[src/rtl/line_draw_sched_if.sv]
// line_draw_sched_if: bundles the requester, engine and status signals of the
// frame scheduler.
//   master : environment side (tick source, requesters, draw engine)
//   slave  : the scheduler itself
// Signals:
//   frame_tick, req_valid, req_x0/y0/x1/y1, eng_waiting   -> scheduler
//   req_ack, eng_clear, eng_start, eng_x0/y0/x1/y1,
//   busy, frame_done, overrun_cnt                         <- scheduler
interface line_draw_sched_if #(
    parameter int unsigned P_N_REQ   = 4,
    parameter int unsigned P_COORD_W = 16
) ();
    logic                             frame_tick;
    logic [P_N_REQ-1:0]               req_valid;
    logic [P_N_REQ*P_COORD_W-1:0]     req_x0;
    logic [P_N_REQ*P_COORD_W-1:0]     req_y0;
    logic [P_N_REQ*P_COORD_W-1:0]     req_x1;
    logic [P_N_REQ*P_COORD_W-1:0]     req_y1;
    logic [P_N_REQ-1:0]               req_ack;
    logic                             eng_waiting;
    logic                             eng_clear;
    logic                             eng_start;
    logic signed [P_COORD_W-1:0]      eng_x0;
    logic signed [P_COORD_W-1:0]      eng_y0;
    logic signed [P_COORD_W-1:0]      eng_x1;
    logic signed [P_COORD_W-1:0]      eng_y1;
    logic                             busy;
    logic                             frame_done;
    logic [7:0]                       overrun_cnt;

    modport master (
        output frame_tick, req_valid, req_x0, req_y0, req_x1, req_y1, eng_waiting,
        input  req_ack, eng_clear, eng_start, eng_x0, eng_y0, eng_x1, eng_y1,
               busy, frame_done, overrun_cnt
    );

    modport slave (
        input  frame_tick, req_valid, req_x0, req_y0, req_x1, req_y1, eng_waiting,
        output req_ack, eng_clear, eng_start, eng_x0, eng_y0, eng_x1, eng_y1,
               busy, frame_done, overrun_cnt
    );
endinterface

[src/rtl/line_draw_sched.sv]
// line_draw_sched: shares one draw_lines engine between P_N_REQ requesters.
// Each frame tick clears the buffer, then grants requesters round-robin (each
// at most once per frame), latching their endpoints and starting one draw.
// Ports:
//   clk  : system clock
//   rst  : asynchronous active-high reset
//   bus  : line_draw_sched_if.slave (requesters, engine handshake, status)
// Build option: define LINE_SCHED_CLIP_EN to clamp latched endpoints to the
// screen area [0, P_SCREEN_W-1] x [0, P_SCREEN_H-1].
module line_draw_sched #(
    parameter int unsigned P_N_REQ    = 4,
    parameter int unsigned P_COORD_W  = 16,
    parameter int unsigned P_SCREEN_W = 640,
    parameter int unsigned P_SCREEN_H = 480
) (
    input  logic               clk,
    input  logic               rst,
    line_draw_sched_if.slave   bus
);

    localparam int unsigned IDX_W = $clog2(P_N_REQ);
    localparam int unsigned CNT_W = 8;

`ifdef LINE_SCHED_CLIP_EN
    localparam bit CLIP_EN = 1'b1;
`else
    localparam bit CLIP_EN = 1'b0;
`endif

    typedef logic signed [P_COORD_W-1:0] coord_t;

    localparam coord_t X_MAX = coord_t'(P_SCREEN_W - 1);
    localparam coord_t Y_MAX = coord_t'(P_SCREEN_H - 1);

    typedef enum logic [2:0] {
        S_IDLE, S_CLR, S_CLR_WAIT, S_ARB, S_ISSUE, S_DRAW_WAIT, S_DONE
    } state_e;

    // Signed clamp to [0, hi]; pass-through when clipping is not built in.
    function automatic coord_t clip(input coord_t v, input coord_t hi);
        if (!CLIP_EN) return v;
        if (v < 0)    return '0;
        if (v > hi)   return hi;
        return v;
    endfunction

    state_e               state_q, state_d;
    logic                 first_q, first_d;
    logic [P_N_REQ-1:0]   served_q, served_d;
    logic [IDX_W-1:0]     ptr_q, ptr_d;
    logic [IDX_W-1:0]     gnt_q, gnt_d;
    logic [P_N_REQ-1:0]   ack_q, ack_d;
    logic                 clear_q, clear_d;
    logic                 start_q, start_d;
    logic                 busy_q, busy_d;
    logic                 done_q, done_d;
    logic [CNT_W-1:0]     ovr_q, ovr_d;
    coord_t               x0_q, x0_d, y0_q, y0_d, x1_q, x1_d, y1_q, y1_d;

    logic [P_N_REQ-1:0]   cand;
    logic                 found;
    logic [IDX_W-1:0]     pick;
    logic [IDX_W-1:0]     search_idx;
    coord_t               sel_x0, sel_y0, sel_x1, sel_y1;

    // Next-state, arbitration and output decode
    always_comb begin
        state_d    = state_q;
        served_d   = served_q;
        ptr_d      = ptr_q;
        gnt_d      = gnt_q;
        ack_d      = '0;
        clear_d    = 1'b0;
        start_d    = 1'b0;
        done_d     = 1'b0;
        ovr_d      = ovr_q;
        x0_d       = x0_q;
        y0_d       = y0_q;
        x1_d       = x1_q;
        y1_d       = y1_q;
        cand       = bus.req_valid & ~served_q;
        found      = 1'b0;
        pick       = '0;
        search_idx = '0;
        sel_x0     = '0;
        sel_y0     = '0;
        sel_x1     = '0;
        sel_y1     = '0;

        // First unserved valid requester at or above ptr, wrapping
        for (int k = 0; k < int'(P_N_REQ); k++) begin
            search_idx = IDX_W'((int'(ptr_q) + k) % int'(P_N_REQ));
            if (!found && cand[search_idx]) begin
                found = 1'b1;
                pick  = search_idx;
            end
        end

        // Endpoint mux for the current grant
        for (int i = 0; i < int'(P_N_REQ); i++) begin
            if (gnt_q == IDX_W'(i)) begin
                sel_x0 = bus.req_x0[i*P_COORD_W +: P_COORD_W];
                sel_y0 = bus.req_y0[i*P_COORD_W +: P_COORD_W];
                sel_x1 = bus.req_x1[i*P_COORD_W +: P_COORD_W];
                sel_y1 = bus.req_y1[i*P_COORD_W +: P_COORD_W];
            end
        end

        // Ticks outside IDLE are dropped and counted
        if (bus.frame_tick && (state_q != S_IDLE) && (ovr_q != {CNT_W{1'b1}})) begin
            ovr_d = ovr_q + CNT_W'(1);
        end

        unique case (state_q)
            S_IDLE: begin
                if (bus.frame_tick) begin
                    state_d  = S_CLR;
                    served_d = '0;
                end
            end
            S_CLR: begin
                if (bus.eng_waiting) begin
                    clear_d = 1'b1;
                    state_d = S_CLR_WAIT;
                end
            end
            // First cycle is a guard: the engine has not yet seen the pulse
            S_CLR_WAIT, S_DRAW_WAIT: begin
                if (!first_q && bus.eng_waiting) state_d = S_ARB;
            end
            S_ARB: begin
                if (found) begin
                    gnt_d   = pick;
                    state_d = S_ISSUE;
                end else begin
                    state_d = S_DONE;
                end
            end
            S_ISSUE: begin
                x0_d     = clip(sel_x0, X_MAX);
                y0_d     = clip(sel_y0, Y_MAX);
                x1_d     = clip(sel_x1, X_MAX);
                y1_d     = clip(sel_y1, Y_MAX);
                ack_d    = P_N_REQ'(1) << gnt_q;
                start_d  = 1'b1;
                served_d = served_q | (P_N_REQ'(1) << gnt_q);
                ptr_d    = (gnt_q == IDX_W'(P_N_REQ - 1)) ? '0 : gnt_q + IDX_W'(1);
                state_d  = S_DRAW_WAIT;
            end
            S_DONE: begin
                done_d  = 1'b1;
                state_d = S_IDLE;
            end
            default: state_d = S_IDLE;
        endcase

        busy_d  = (state_d != S_IDLE);
        first_d = (state_d != state_q);
    end

    // State and output registers
    always_ff @(posedge clk or posedge rst) begin
        if (rst) begin
            state_q  <= S_IDLE;
            first_q  <= 1'b0;
            served_q <= '0;
            ptr_q    <= '0;
            gnt_q    <= '0;
            ack_q    <= '0;
            clear_q  <= 1'b0;
            start_q  <= 1'b0;
            busy_q   <= 1'b0;
            done_q   <= 1'b0;
            ovr_q    <= '0;
            x0_q     <= '0;
            y0_q     <= '0;
            x1_q     <= '0;
            y1_q     <= '0;
        end else begin
            state_q  <= state_d;
            first_q  <= first_d;
            served_q <= served_d;
            ptr_q    <= ptr_d;
            gnt_q    <= gnt_d;
            ack_q    <= ack_d;
            clear_q  <= clear_d;
            start_q  <= start_d;
            busy_q   <= busy_d;
            done_q   <= done_d;
            ovr_q    <= ovr_d;
            x0_q     <= x0_d;
            y0_q     <= y0_d;
            x1_q     <= x1_d;
            y1_q     <= y1_d;
        end
    end

    assign bus.req_ack     = ack_q;
    assign bus.eng_clear   = clear_q;
    assign bus.eng_start   = start_q;
    assign bus.eng_x0      = x0_q;
    assign bus.eng_y0      = y0_q;
    assign bus.eng_x1      = x1_q;
    assign bus.eng_y1      = y1_q;
    assign bus.busy        = busy_q;
    assign bus.frame_done  = done_q;
    assign bus.overrun_cnt = ovr_q;

endmodule

[src/flat_wrapper.sv]
// flat-port wrapper written by rule: the top's interface ports become plain ports
module line_draw_sched_flat 
#(
    parameter int unsigned P_N_REQ    = 4,
    parameter int unsigned P_COORD_W  = 16,
    parameter int unsigned P_SCREEN_W = 640,
    parameter int unsigned P_SCREEN_H = 480
)
  (clk, rst, bus_frame_tick, bus_req_valid, bus_req_x0, bus_req_y0, bus_req_x1, bus_req_y1, bus_eng_waiting, bus_req_ack, bus_eng_clear, bus_eng_start, bus_eng_x0, bus_eng_y0, bus_eng_x1, bus_eng_y1, bus_busy, bus_frame_done, bus_overrun_cnt);
  line_draw_sched_if #(.P_N_REQ(P_N_REQ), .P_COORD_W(P_COORD_W)) bus_i ();
  input  logic clk;
  input  logic rst;
  input wire logic [$bits(bus_i.frame_tick)-1:0] bus_frame_tick;
  input wire logic [$bits(bus_i.req_valid)-1:0] bus_req_valid;
  input wire logic [$bits(bus_i.req_x0)-1:0] bus_req_x0;
  input wire logic [$bits(bus_i.req_y0)-1:0] bus_req_y0;
  input wire logic [$bits(bus_i.req_x1)-1:0] bus_req_x1;
  input wire logic [$bits(bus_i.req_y1)-1:0] bus_req_y1;
  input wire logic [$bits(bus_i.eng_waiting)-1:0] bus_eng_waiting;
  output wire logic [$bits(bus_i.req_ack)-1:0] bus_req_ack;
  output wire logic [$bits(bus_i.eng_clear)-1:0] bus_eng_clear;
  output wire logic [$bits(bus_i.eng_start)-1:0] bus_eng_start;
  output wire logic [$bits(bus_i.eng_x0)-1:0] bus_eng_x0;
  output wire logic [$bits(bus_i.eng_y0)-1:0] bus_eng_y0;
  output wire logic [$bits(bus_i.eng_x1)-1:0] bus_eng_x1;
  output wire logic [$bits(bus_i.eng_y1)-1:0] bus_eng_y1;
  output wire logic [$bits(bus_i.busy)-1:0] bus_busy;
  output wire logic [$bits(bus_i.frame_done)-1:0] bus_frame_done;
  output wire logic [$bits(bus_i.overrun_cnt)-1:0] bus_overrun_cnt;
  assign bus_i.frame_tick = bus_frame_tick;
  assign bus_i.req_valid = bus_req_valid;
  assign bus_i.req_x0 = bus_req_x0;
  assign bus_i.req_y0 = bus_req_y0;
  assign bus_i.req_x1 = bus_req_x1;
  assign bus_i.req_y1 = bus_req_y1;
  assign bus_i.eng_waiting = bus_eng_waiting;
  assign bus_req_ack = bus_i.req_ack;
  assign bus_eng_clear = bus_i.eng_clear;
  assign bus_eng_start = bus_i.eng_start;
  assign bus_eng_x0 = bus_i.eng_x0;
  assign bus_eng_y0 = bus_i.eng_y0;
  assign bus_eng_x1 = bus_i.eng_x1;
  assign bus_eng_y1 = bus_i.eng_y1;
  assign bus_busy = bus_i.busy;
  assign bus_frame_done = bus_i.frame_done;
  assign bus_overrun_cnt = bus_i.overrun_cnt;
  line_draw_sched #(.P_N_REQ(P_N_REQ), .P_COORD_W(P_COORD_W), .P_SCREEN_W(P_SCREEN_W), .P_SCREEN_H(P_SCREEN_H)) u_core (.clk(clk), .rst(rst), .bus(bus_i));
endmodule
[config.mk]
export PLATFORM = asap7
export DESIGN_NAME = line_draw_sched_flat
export DESIGN_NICKNAME = d
export VERILOG_FILES = /design/src/rtl/line_draw_sched_if.sv /design/src/rtl/line_draw_sched.sv /design/src/flat_wrapper.sv
export SDC_FILE = /design/constraint.sdc
export NUM_CORES = 1
export LEC_CHECK = 0
export BUFFER_PORTS_ARGS = -buffer_cell BUFx2_ASAP7_75t_R
export CAP_MARGIN = 10
export CORE_AREA = 3 3 16.2 19.6
export CORNER = BC
export CTS_BUF_LIST = BUFx8_ASAP7_75t_R
export DETAILED_ROUTE_END_ITERATION = 8
export DIE_AREA = 0 0 19.2 22.6
export PLACE_DENSITY = 0.81
export SYNTH_ARGS = -nofsm -noshare
export SYNTH_HDL_FRONTEND = slang
export SYNTH_SLANG_ARGS = --single-unit
[constraint.sdc]
# times in ps, capacitances in fF
create_clock -name clk -period 160 [get_ports clk]
set_input_delay 8 -clock clk [delete_from_list [all_inputs] [get_ports clk]]
set_output_delay 8 -clock clk [all_outputs]
set_load 1 [all_outputs]
==> reports/results.ini, run 1 <==
[place]
dp_hpwl_um=2850
port_buffers=343
place_ws_ps=-46.2
place.gp.congestion=0.554

[layout]
layout-drive-gt1-share=0.628
area_growth_pct=43.7
n_antenna_cell=0
fill_cells=1211
fin_util=0.657
nNetsFinal=1529

[run]
drv_cap=0

[routing]
dr.pass1.iters=4
viasPerCell=6.45
wl_m3_um=1440
drt-m2-wl_um=920
first_iter_violations=201
routed_wl_um=3450
drc=0
final_antenna_net_count=0
routedWlPerCell_um=2.48
via_count=8971
m4_length_um=643

[sta]
hold_viol=0
setup_viol=78
layout_min_cycle_time_ps=193
setup_slack_ps=-33.2
max_freq_ghz=5.18
maxSlewViolCount=0
holdWs_ps=1.40
rsz0062_at_grt=yes
fin_setup_tns_ps=-1975
tightestPinTransition_ps=67.9
skew_ps=2.79
fin_crit_sh=1.21
max_slew_margin=0.788

[setup_path]
crit_path_end_kind=flip-flop
required_ps=199
worstPathArrival_ps=232
cp-start-kind=flip-flop
cp_slowest_cell=DFFASRHQNx1
rr_startpoint=u_core.gnt_q[1]
crit_type=reg -> reg
worst-r2r-cell-count=8
r2r_setup_slack_ps=-33
reg2reg_to=u_core.bus.eng_x1[2]
worstPathCellList=BUFx6f -> BUFx12f -> BUFx4f -> AND2x2 -> AO21x1 -> OR2x2 -> OA211x2 -> AO21x2
cp_max_fo=6
crit_path_max_incr_delay_ps=43

[clock_network]
cts_tree=built
cts.sinks=92
cts_root_buffer=BUFx8
htree_levels=3
cts-buffers-inserted=9
ctsLongestPathBuffers=2
insertion_delay_ps=43
clk_pin_slew_worst_paths_ps=15

[grt]
grt_max_degree=38
grt_pass1_vias=8577
grt.total_usage=0.0922
grt_first_pass_wirelength_um=4890
grt_overflow=0

[worst_hold_path]
hold_end=u_core.bus.eng_x0[4]
holdPathStages=4
min-delay-start=bus_req_x0[52]
hp-class=in -> reg

[power_and_ir_drop]
combPwrFrac=0.676
power_density_nw_per_um2=47800
pwr-share-clk=0.099
p_int_mw=4.28
p_total_mw=6.70
p_leak_nw=86.8
p_sw_frac=0.361
netSwitchingPower_mw=2.42
seqPwrFrac=0.225
vdd_drop_max_mv=12.1

[floorplan]
start_util=0.457
ios=344
die_h_um=22.6
core_area_sq_um=213
die_area_sq_um=434
rows=60
die_w_um=19.2

[synth]
ys_ff_latch=92
synth_area_sq_um=97.5
synth.avg_cell_area_sq_um=0.128
async_flop_share=1.00
synth_cells=765
synth_cell_types=35
yosysWarnings=1
synth-main-ff-cell=DFFASRHQNx1
synth-seq-area-share=0.358

[run_status]
violations=setup timing
outcome=finished with violations

-- power by group through the flow --
stage          registers (mW)  clock network [mW]  logic, mW
4_1_cts                  1.51               0.670       4.51
5_1_grt                  1.53               0.694       4.73
6_report                 1.51               0.665       4.53
2_1_floorplan            1.54                   0       3.29
3_5_place_dp             1.54                   0       4.16
3_3_place_gp             1.53                   0       4.13
-- layout by cell type, fill, tap and decap left out, types with 2 or more instances in the layout --
| cell | count |
|---|---|
| NOR2x1 | 6 |
| INVx5 | 3 |
| AO21x1 | 140 |
| DFFASRHQNx1 | 92 |
| BUFx12f | 11 |
| NAND2x2 | 2 |
| OA21x2 | 8 |
| NAND2x1 | 18 |
| INVx3 | 2 |
| TIEHIx1 | 92 |
| CKINVDCx6p67 | 2 |
| OR3x1 | 8 |
| AO21x2 | 47 |
| BUFx4f | 4 |
| INVx4 | 2 |
| AO22x2 | 2 |
| AND4x1 | 4 |
| INVx2 | 4 |
| OA222x2 | 8 |
| BUFx3 | 45 |
| BUFx8 | 9 |
| BUFx6f | 23 |
| INVx1 | 89 |
| AOI21x1 | 3 |
| OAI21x1 | 6 |
| AND3x1 | 5 |
| AND2x4 | 42 |
| AND2x2 | 86 |
| BUFx2 | 371 |
| OR5x1 | 2 |
| OA211x2 | 61 |
| OR4x1 | 2 |
| XNOR2x2 | 5 |
| OR2x2 | 57 |
-- Yosys cell counts (2+ instances only) --
| master | n | share of area |
|---|---|---|
| AO21x1 | 140 | 0.13 |
| INVx1 | 93 | 0.042 |
| DFFASRHQNx1 | 92 | 0.36 |
| AND2x2 | 88 | 0.079 |
| OA211x2 | 61 | 0.073 |
| OR2x2 | 57 | 0.051 |
| AO21x2 | 47 | 0.049 |
| AND2x4 | 40 | 0.060 |
| BUFx2 | 31 | 0.023 |
| NAND2x1 | 18 | 0.016 |
| BUFx3 | 9 | 0.0081 |
| OR3x1 | 9 | 0.0081 |
| OA21x2 | 8 | 0.0084 |
| OA222x2 | 8 | 0.014 |
| BUFx12f | 6 | 0.016 |
| BUFx4f | 6 | 0.0072 |
| BUFx6f | 6 | 0.0090 |
| NOR2x1 | 6 | 0.0054 |
| OAI21x1 | 6 | 0.0072 |
| AND3x1 | 5 | 0.0045 |
| XNOR2x2 | 5 | 0.0082 |
| AND4x1 | 4 | 0.0042 |
| AO22x1 | 3 | 0.0040 |
| AOI21x1 | 3 | 0.0036 |
| INVx3 | 2 | 0.0015 |
| OR4x1 | 2 | 0.0021 |
| OR5x1 | 2 | 0.0024 |
-- metal layers --
metal  GRT usage  share of wire
M2         0.152           0.27
M3         0.164           0.42
M4        0.0724           0.19
M5        0.0739           0.13
M6             0              0
M7             0              0
-- kinds of logic (layout without fill, tap and decap cells) --
kind of cell,count (synthesis),in the layout,share of synthesized area
xor+xnor,5,5,0.00822
buf+inv,154,567,0.107
compound gates,278,278,0.288
simple gates,235,236,0.238
flops,92,92,0.358
other cells,1,92,0.000448
-- repair_timing --
item,in CTS,in global routing
pin swaps,14,19
endpoints found under the setup margin,80,82
endpoints found under the hold margin,31,1
hold buffers,27,1
cloned,5,1
setup buffers,13,3
resized for setup,43,6
-- stage by stage --
step	cells	area (sq um)
after CTS	1385	140
after floorplan	856	102
after global placement	1324	131
final	1390	140
after global routing	1390	140
after detailed placement	1324	131
-- layout make-up --
type                    count  area [sq um]  share of cell area
tie cells                  92          4.02              0.0287
clock inverters             7          1.40             0.00998
repair buffers            455          37.9               0.270
clock buffers               9          1.57              0.0112
multi-input cells         519          52.6               0.375
inverters                  96          4.37              0.0312
flip-flops and latches     92          34.9               0.249
well taps                 120          3.50              0.0250
-- sequential cells by signal, summed over array words and instances, names as in the netlist --
name / flops
u_core.bus.busy: 1
u_core.bus.eng_clear: 1
u_core.bus.eng_start: 1
u_core.bus.eng_x0: 16
u_core.bus.eng_x1: 16
u_core.bus.eng_y0: 16
u_core.bus.eng_y1: 16
u_core.bus.frame_done: 1
u_core.bus.overrun_cnt: 8
u_core.bus.req_ack: 4
u_core.first_q: 1
u_core.gnt_q: 2
u_core.ptr_q: 2
u_core.served_q: 4
u_core.state_q: 3
-- how the worst max path moves through the flow --
stage | cells after the start | startpoint | to
4_1_cts | 8 | u_core.gnt_q[1] | u_core.bus.eng_y0[0]
6_report | 8 | u_core.gnt_q[1] | u_core.bus.eng_x1[2]
3_3_place_gp | 6 | u_core.gnt_q[1] | u_core.served_q[3]
5_1_grt | 7 | u_core.gnt_q[1] | u_core.bus.eng_x0[12]
2_1_floorplan | 7 | u_core.gnt_q[1] | u_core.bus.eng_x1[2]
3_5_place_dp | 6 | u_core.gnt_q[1] | u_core.served_q[3]
-- critical path, delay by kind of cell (launching register included) --
family | cells | cell delay (ps)
buf+inv | 3 | 51
flops | 1 | 43
compound gates | 3 | 58
simple gates | 2 | 30
Power figures use the tool's default switching activity.
==> inputs of run 2 (changes only) <==
--- a/config.mk
+++ b/config.mk
@@ -13,6 +13,7 @@
 export DETAILED_ROUTE_END_ITERATION = 8
 export DIE_AREA = 0 0 19.2 22.6
 export PLACE_DENSITY = 0.81
+export SETUP_SLACK_MARGIN = 2.0
 export SYNTH_ARGS = -nofsm -noshare
 export SYNTH_HDL_FRONTEND = slang
 export SYNTH_SLANG_ARGS = --single-unit
==> reports/results.ini, run 2 (synthesis gave the netlist of run 1 again) <==
[floorplan]
die_h_um=22.6
start_util=0.457
rows=60
die_w_um=19.2
ios=344
core_area_sq_um=213
die_area_sq_um=434

[clock_network]
cts_tree=built
clk_pin_slew_worst_paths_ps=16
cts-buffers-inserted=9
insertion_delay_ps=43
htree_levels=3
cts.sinks=92
ctsLongestPathBuffers=2
cts_root_buffer=BUFx8

[sta]
fin_crit_sh=1.24
skew_ps=3.52
setup_slack_ps=-37.7
maxSlewViolCount=0
setup_viol=80
layout_min_cycle_time_ps=198
holdWs_ps=2.05
hold_viol=0
tightestPinTransition_ps=153
rsz0062_at_grt=yes
max_slew_margin=0.521
max_freq_ghz=5.06

[setup_path]
worstPathCellList=BUFx3 -> BUFx6f -> BUFx12f -> AND2x4 -> AO21x1 -> OR2x2 -> OA211x2 -> AO21x2
worstPathArrival_ps=236
required_ps=198
crit_path_max_incr_delay_ps=47
crit_path_end_kind=flip-flop
cp-start-kind=flip-flop
cp_slowest_cell=DFFASRHQNx1
worst-path-buf-inv=3
crit_type=reg -> reg
cp_top_family=compound AO/OA/AOI/OAI gates
cp_max_fo=7

[place]
place.gp.congestion=0.559
port_buffers=343
place_inst=1332
dp_hpwl_um=2890

[layout]
fill_cells=1167
area_growth_pct=46.1
nNetsFinal=1540
n_antenna_cell=0
layout-drive-gt1-share=0.634
layout_common_cells=368 x BUFx2, 140 x AO21x1, 92 x DFFASRHQNx1, 92 x TIEHIx1, 89 x INVx1
post_layout_nonfiller_instances=1401
final_common_cell=BUFx2

[grt]
grt_first_pass_wirelength_um=5060
grt_max_degree=61
grt_overflow=0
grt_pass1_vias=8894
grt.total_usage=0.0951

[routing]
routed_wl_um=3570
viasPerCell=6.54
routedWlPerCell_um=2.54
via_count=9162
drt-m2-wl_um=922
m4_length_um=639
drc=0
first_iter_violations=203
wl_m3_um=1490
final_antenna_net_count=0
dr.pass1.iters=4

[run]
drv_cap=0

[worst_hold_path]
hp-class=in -> reg

[power_and_ir_drop]
vdd_drop_max_mv=14.5
netSwitchingPower_mw=2.50
power_density_nw_per_um2=48500
pwr-share-clk=0.096
combPwrFrac=0.684
p_leak_nw=89.6
p_sw_frac=0.363
p_int_mw=4.40
seqPwrFrac=0.219

[run_status]
violations=setup timing
outcome=finished with violations

==> run 2: path summary, 6_finish.rpt <==
kind / startpoint / end / slack [ps] / depth (start not counted)
hold reg to reg: u_core.bus.eng_y0[9] / u_core.bus.eng_y0[9] / 38 / 1
min in group asynchronous: rst / u_core.bus.eng_x1[1] / 12 / 6
setup reg to reg: u_core.gnt_q[1] / u_core.bus.eng_y0[2] / -38 / 8
hold / removal: bus_req_x0[58] / u_core.bus.eng_x0[10] / 2 / 4
setup / recovery: u_core.gnt_q[1] / u_core.bus.eng_y0[2] / -38 / 8
max in group asynchronous: rst / u_core.bus.eng_x0[10] / 92 / 6
==> run 2: power by group through the flow <==
stage | registers, mW | clock network [mW] | logic, mW
floorplan | 1.54 | 0 | 3.30
global placement | 1.54 | 0 | 4.21
detailed placement | 1.55 | 0 | 4.25
CTS | 1.52 | 0.671 | 4.62
global route | 1.53 | 0.698 | 4.92
finish | 1.51 | 0.665 | 4.73
==> run 2: metrics by stage <==
stage	utilization	setup WS [ps]	area, sq um	power (mW)	setup TNS (ps)
6_report	0.667	-37.7	142	6.90	-2002
5_1_grt	0.667	-40.3	142	7.15	-2313
4_1_cts	0.660	-33.8	141	6.81	-1994
3_5_place_dp	0.617	-45.7	132	5.80	-2453
3_3_place_gp	0.617	-41.0	132	5.75	-2264
2_1_floorplan	-	-18.3	102	4.84	-1210
==> run 2: routing by layer <==
layer,share of wire,GRT usage,vias to the layer above
M1,-,-,3481
M4,0.18,0.0727,237
M6,0.00084,0,2
M3,0.42,0.171,743
M7,0.0017,0.00143,-
M5,0.14,0.0827,6
M2,0.26,0.150,4693
==> run 2: area by class of cell <==
class,count,area (sq um),share of cell area
multi-input cells,520,53.4,0.375
repair buffers,465,39.3,0.276
flip-flops and latches,92,34.9,0.245
inverters,96,4.39,0.0308
tie cells,92,4.02,0.0282
well taps,120,3.50,0.0246
clock buffers,9,1.57,0.0111
clock inverters,7,1.43,0.0100
==> run 2: tightest hold or removal path: cells and delay by family <==
family                 cells  cell delay, ps
AO/OA/AOI/OAI              2              25
buffers and inverters      1              10
AND/OR/NAND/NOR            1              13
==> run 2: repair_timing <==
| item | 4_1_cts | 5_1_grt |
|---|---|---|
| setup endpoints to repair | 81 | 85 |
| cloned | 6 | 4 |
| pin swaps | 27 | 8 |
| hold buffers | 25 | 0 |
| hold endpoints to repair | 69 | 0 |
| setup buffers | 14 | 4 |
| gates resized for setup | 45 | 18 |
==> inputs of run 3 (changes only) <==
--- a/config.mk
+++ b/config.mk
@@ -7,12 +7,12 @@
 export LEC_CHECK = 0
 export BUFFER_PORTS_ARGS = -buffer_cell BUFx2_ASAP7_75t_R
 export CAP_MARGIN = 10
-export CORE_AREA = 3 3 16.2 19.6
+export CORE_AREA = 3 3 18.2 15.4
 export CORNER = BC
 export CTS_BUF_LIST = BUFx8_ASAP7_75t_R
 export DETAILED_ROUTE_END_ITERATION = 8
-export DIE_AREA = 0 0 19.2 22.6
-export PLACE_DENSITY = 0.81
+export DIE_AREA = 0 0 21.2 18.4
+export PLACE_DENSITY = 0.89
 export SETUP_SLACK_MARGIN = 2.0
 export SYNTH_ARGS = -nofsm -noshare
 export SYNTH_HDL_FRONTEND = slang
==> constraint.sdc (replaced) <==
# times in ps, capacitances in fF
create_clock -name clk -period 250 [get_ports clk]
set_input_delay 12.5 -clock clk [delete_from_list [all_inputs] [get_ports clk]]
set_output_delay 12.5 -clock clk [all_outputs]
set_load 1 [all_outputs]
==> reports/results.ini, run 3 (synthesis gave the netlist of run 1 again) <==
[setup_path]
required_ps=286
cp-start-kind=flip-flop
worstPathArrival_ps=316
cp_max_fo=88
crit_path_end_kind=flip-flop
crit_type=reg -> reg

[layout]
final_area_sq_um=129
fin_util=0.698
area_growth_pct=31.9
layout_common_cells=364 x BUFx2, 140 x AO21x1, 92 x DFFASRHQNx1, 92 x TIEHIx1, 91 x INVx1
n_antenna_cell=0
post_layout_nonfiller_instances=1282
final_common_cell=BUFx2
nNetsFinal=1452
layout-drive-gt1-share=0.601

[sta]
hold_viol=0
rsz0062_at_grt=no
setup_slack_ps=-30.5
fin_setup_tns_ps=-500
holdWs_ps=3.66
skew_ps=3.65
tightestPinTransition_ps=211
max_freq_ghz=3.57
fin_crit_sh=1.12
maxSlewViolCount=0
max_slew_margin=0.339
setup_viol=28
layout_min_cycle_time_ps=280

[grt]
grt_pass1_vias=8234
grt_overflow=0
grt.total_usage=0.0975
grt_max_degree=89
grt_first_pass_wirelength_um=4720

[power_and_ir_drop]
p_leak_nw=76.0
vdd_drop_max_mv=10.8
p_total_mw=3.89
power_density_nw_per_um2=30300

[clock_network]
ctsLongestPathBuffers=2
cts.sinks=92
clk_pin_slew_worst_paths_ps=14
cts_root_buffer=BUFx8
htree_levels=3
insertion_delay_ps=43
cts_tree=built
cts-buffers-inserted=9

[floorplan]
core_area_sq_um=184
start_util=0.529
die_area_sq_um=390
ios=344
rows=45
die_h_um=18.4
die_w_um=21.2

[place]
port_buffers=343
place.gp.congestion=0.563
dp_hpwl_um=2660
place_inst=1244
place_ws_ps=41.4
place_area_sq_um=125

[routing]
via_count=8734
viasPerCell=6.81
dr.pass1.iters=3
routedWlPerCell_um=2.58
final_antenna_net_count=0
routed_wl_um=3310
drc=0
first_iter_violations=281

[run]
drv_cap=0

[run_status]
outcome=finished with violations
violations=setup timing

[worst_hold_path]
hp-class=in -> reg

run 3: timing repair:
| action | CTS | global route |
|---|---|---|
| resized for setup | 0 | 2 |
| hold endpoints to repair | 20 | 2 |
| setup buffers | 0 | 2 |
| endpoints found under the setup margin | 0 | 36 |
| hold buffers | 19 | 2 |
run 3: power by group:
group | switching [mW] | total [mW] | internal (mW)
registers | 0.112 | 0.982 | 0.870
logic | 1.11 | 2.53 | 1.42
clock network | 0.201 | 0.376 | 0.176
total | 1.43 | 3.89 | 2.47
run 3: layout make-up:
type                       count  area, sq um
fill                         973         55.8
clock buffer                   9         1.57
sequential                    92         34.9
inverter                      96         4.30
tie                           92         4.02
timing repair buffer         379         28.5
clock inverter                 6        0.467
multi-input combinational    518         52.3
tap                           90         2.62
run 3: per-layer routing:
| layer | GRT usage | wire [um] |
|---|---|---|
| M5 | 0.0802 | 444 |
| M2 | 0.167 | 904 |
| M3 | 0.155 | 1250 |
| M4 | 0.0896 | 713 |
| M6 | 0 | 0 |
| M7 | 0 | 0 |
run 3: path summary, 6_finish.rpt:
path | startpoint | to | slack (ps) | depth (start not counted)
worst max-delay path | u_core.gnt_q[1] | u_core.bus.eng_y0[11] | -30 | 6
worst max register to register | u_core.gnt_q[1] | u_core.bus.eng_y0[11] | -30 | 6
worst min register to register | u_core.bus.eng_y0[14] | u_core.bus.eng_y0[14] | 38 | 1
min in group asynchronous | rst | u_core.bus.eng_x0[0] | 11 | 5
max in group asynchronous | rst | u_core.bus.eng_y1[1] | 186 | 5
worst min-delay path | bus_frame_tick | u_core.state_q[0] | 4 | 4
run 3: worst max-delay path, cell delays in order, from the launching register on:
cell and delay, ps:
DFFASRHQNx1 56, BUFx24 30, AND2x4 45, AO21x1 16
OR2x2 16, OA211x2 25, AO21x2 19
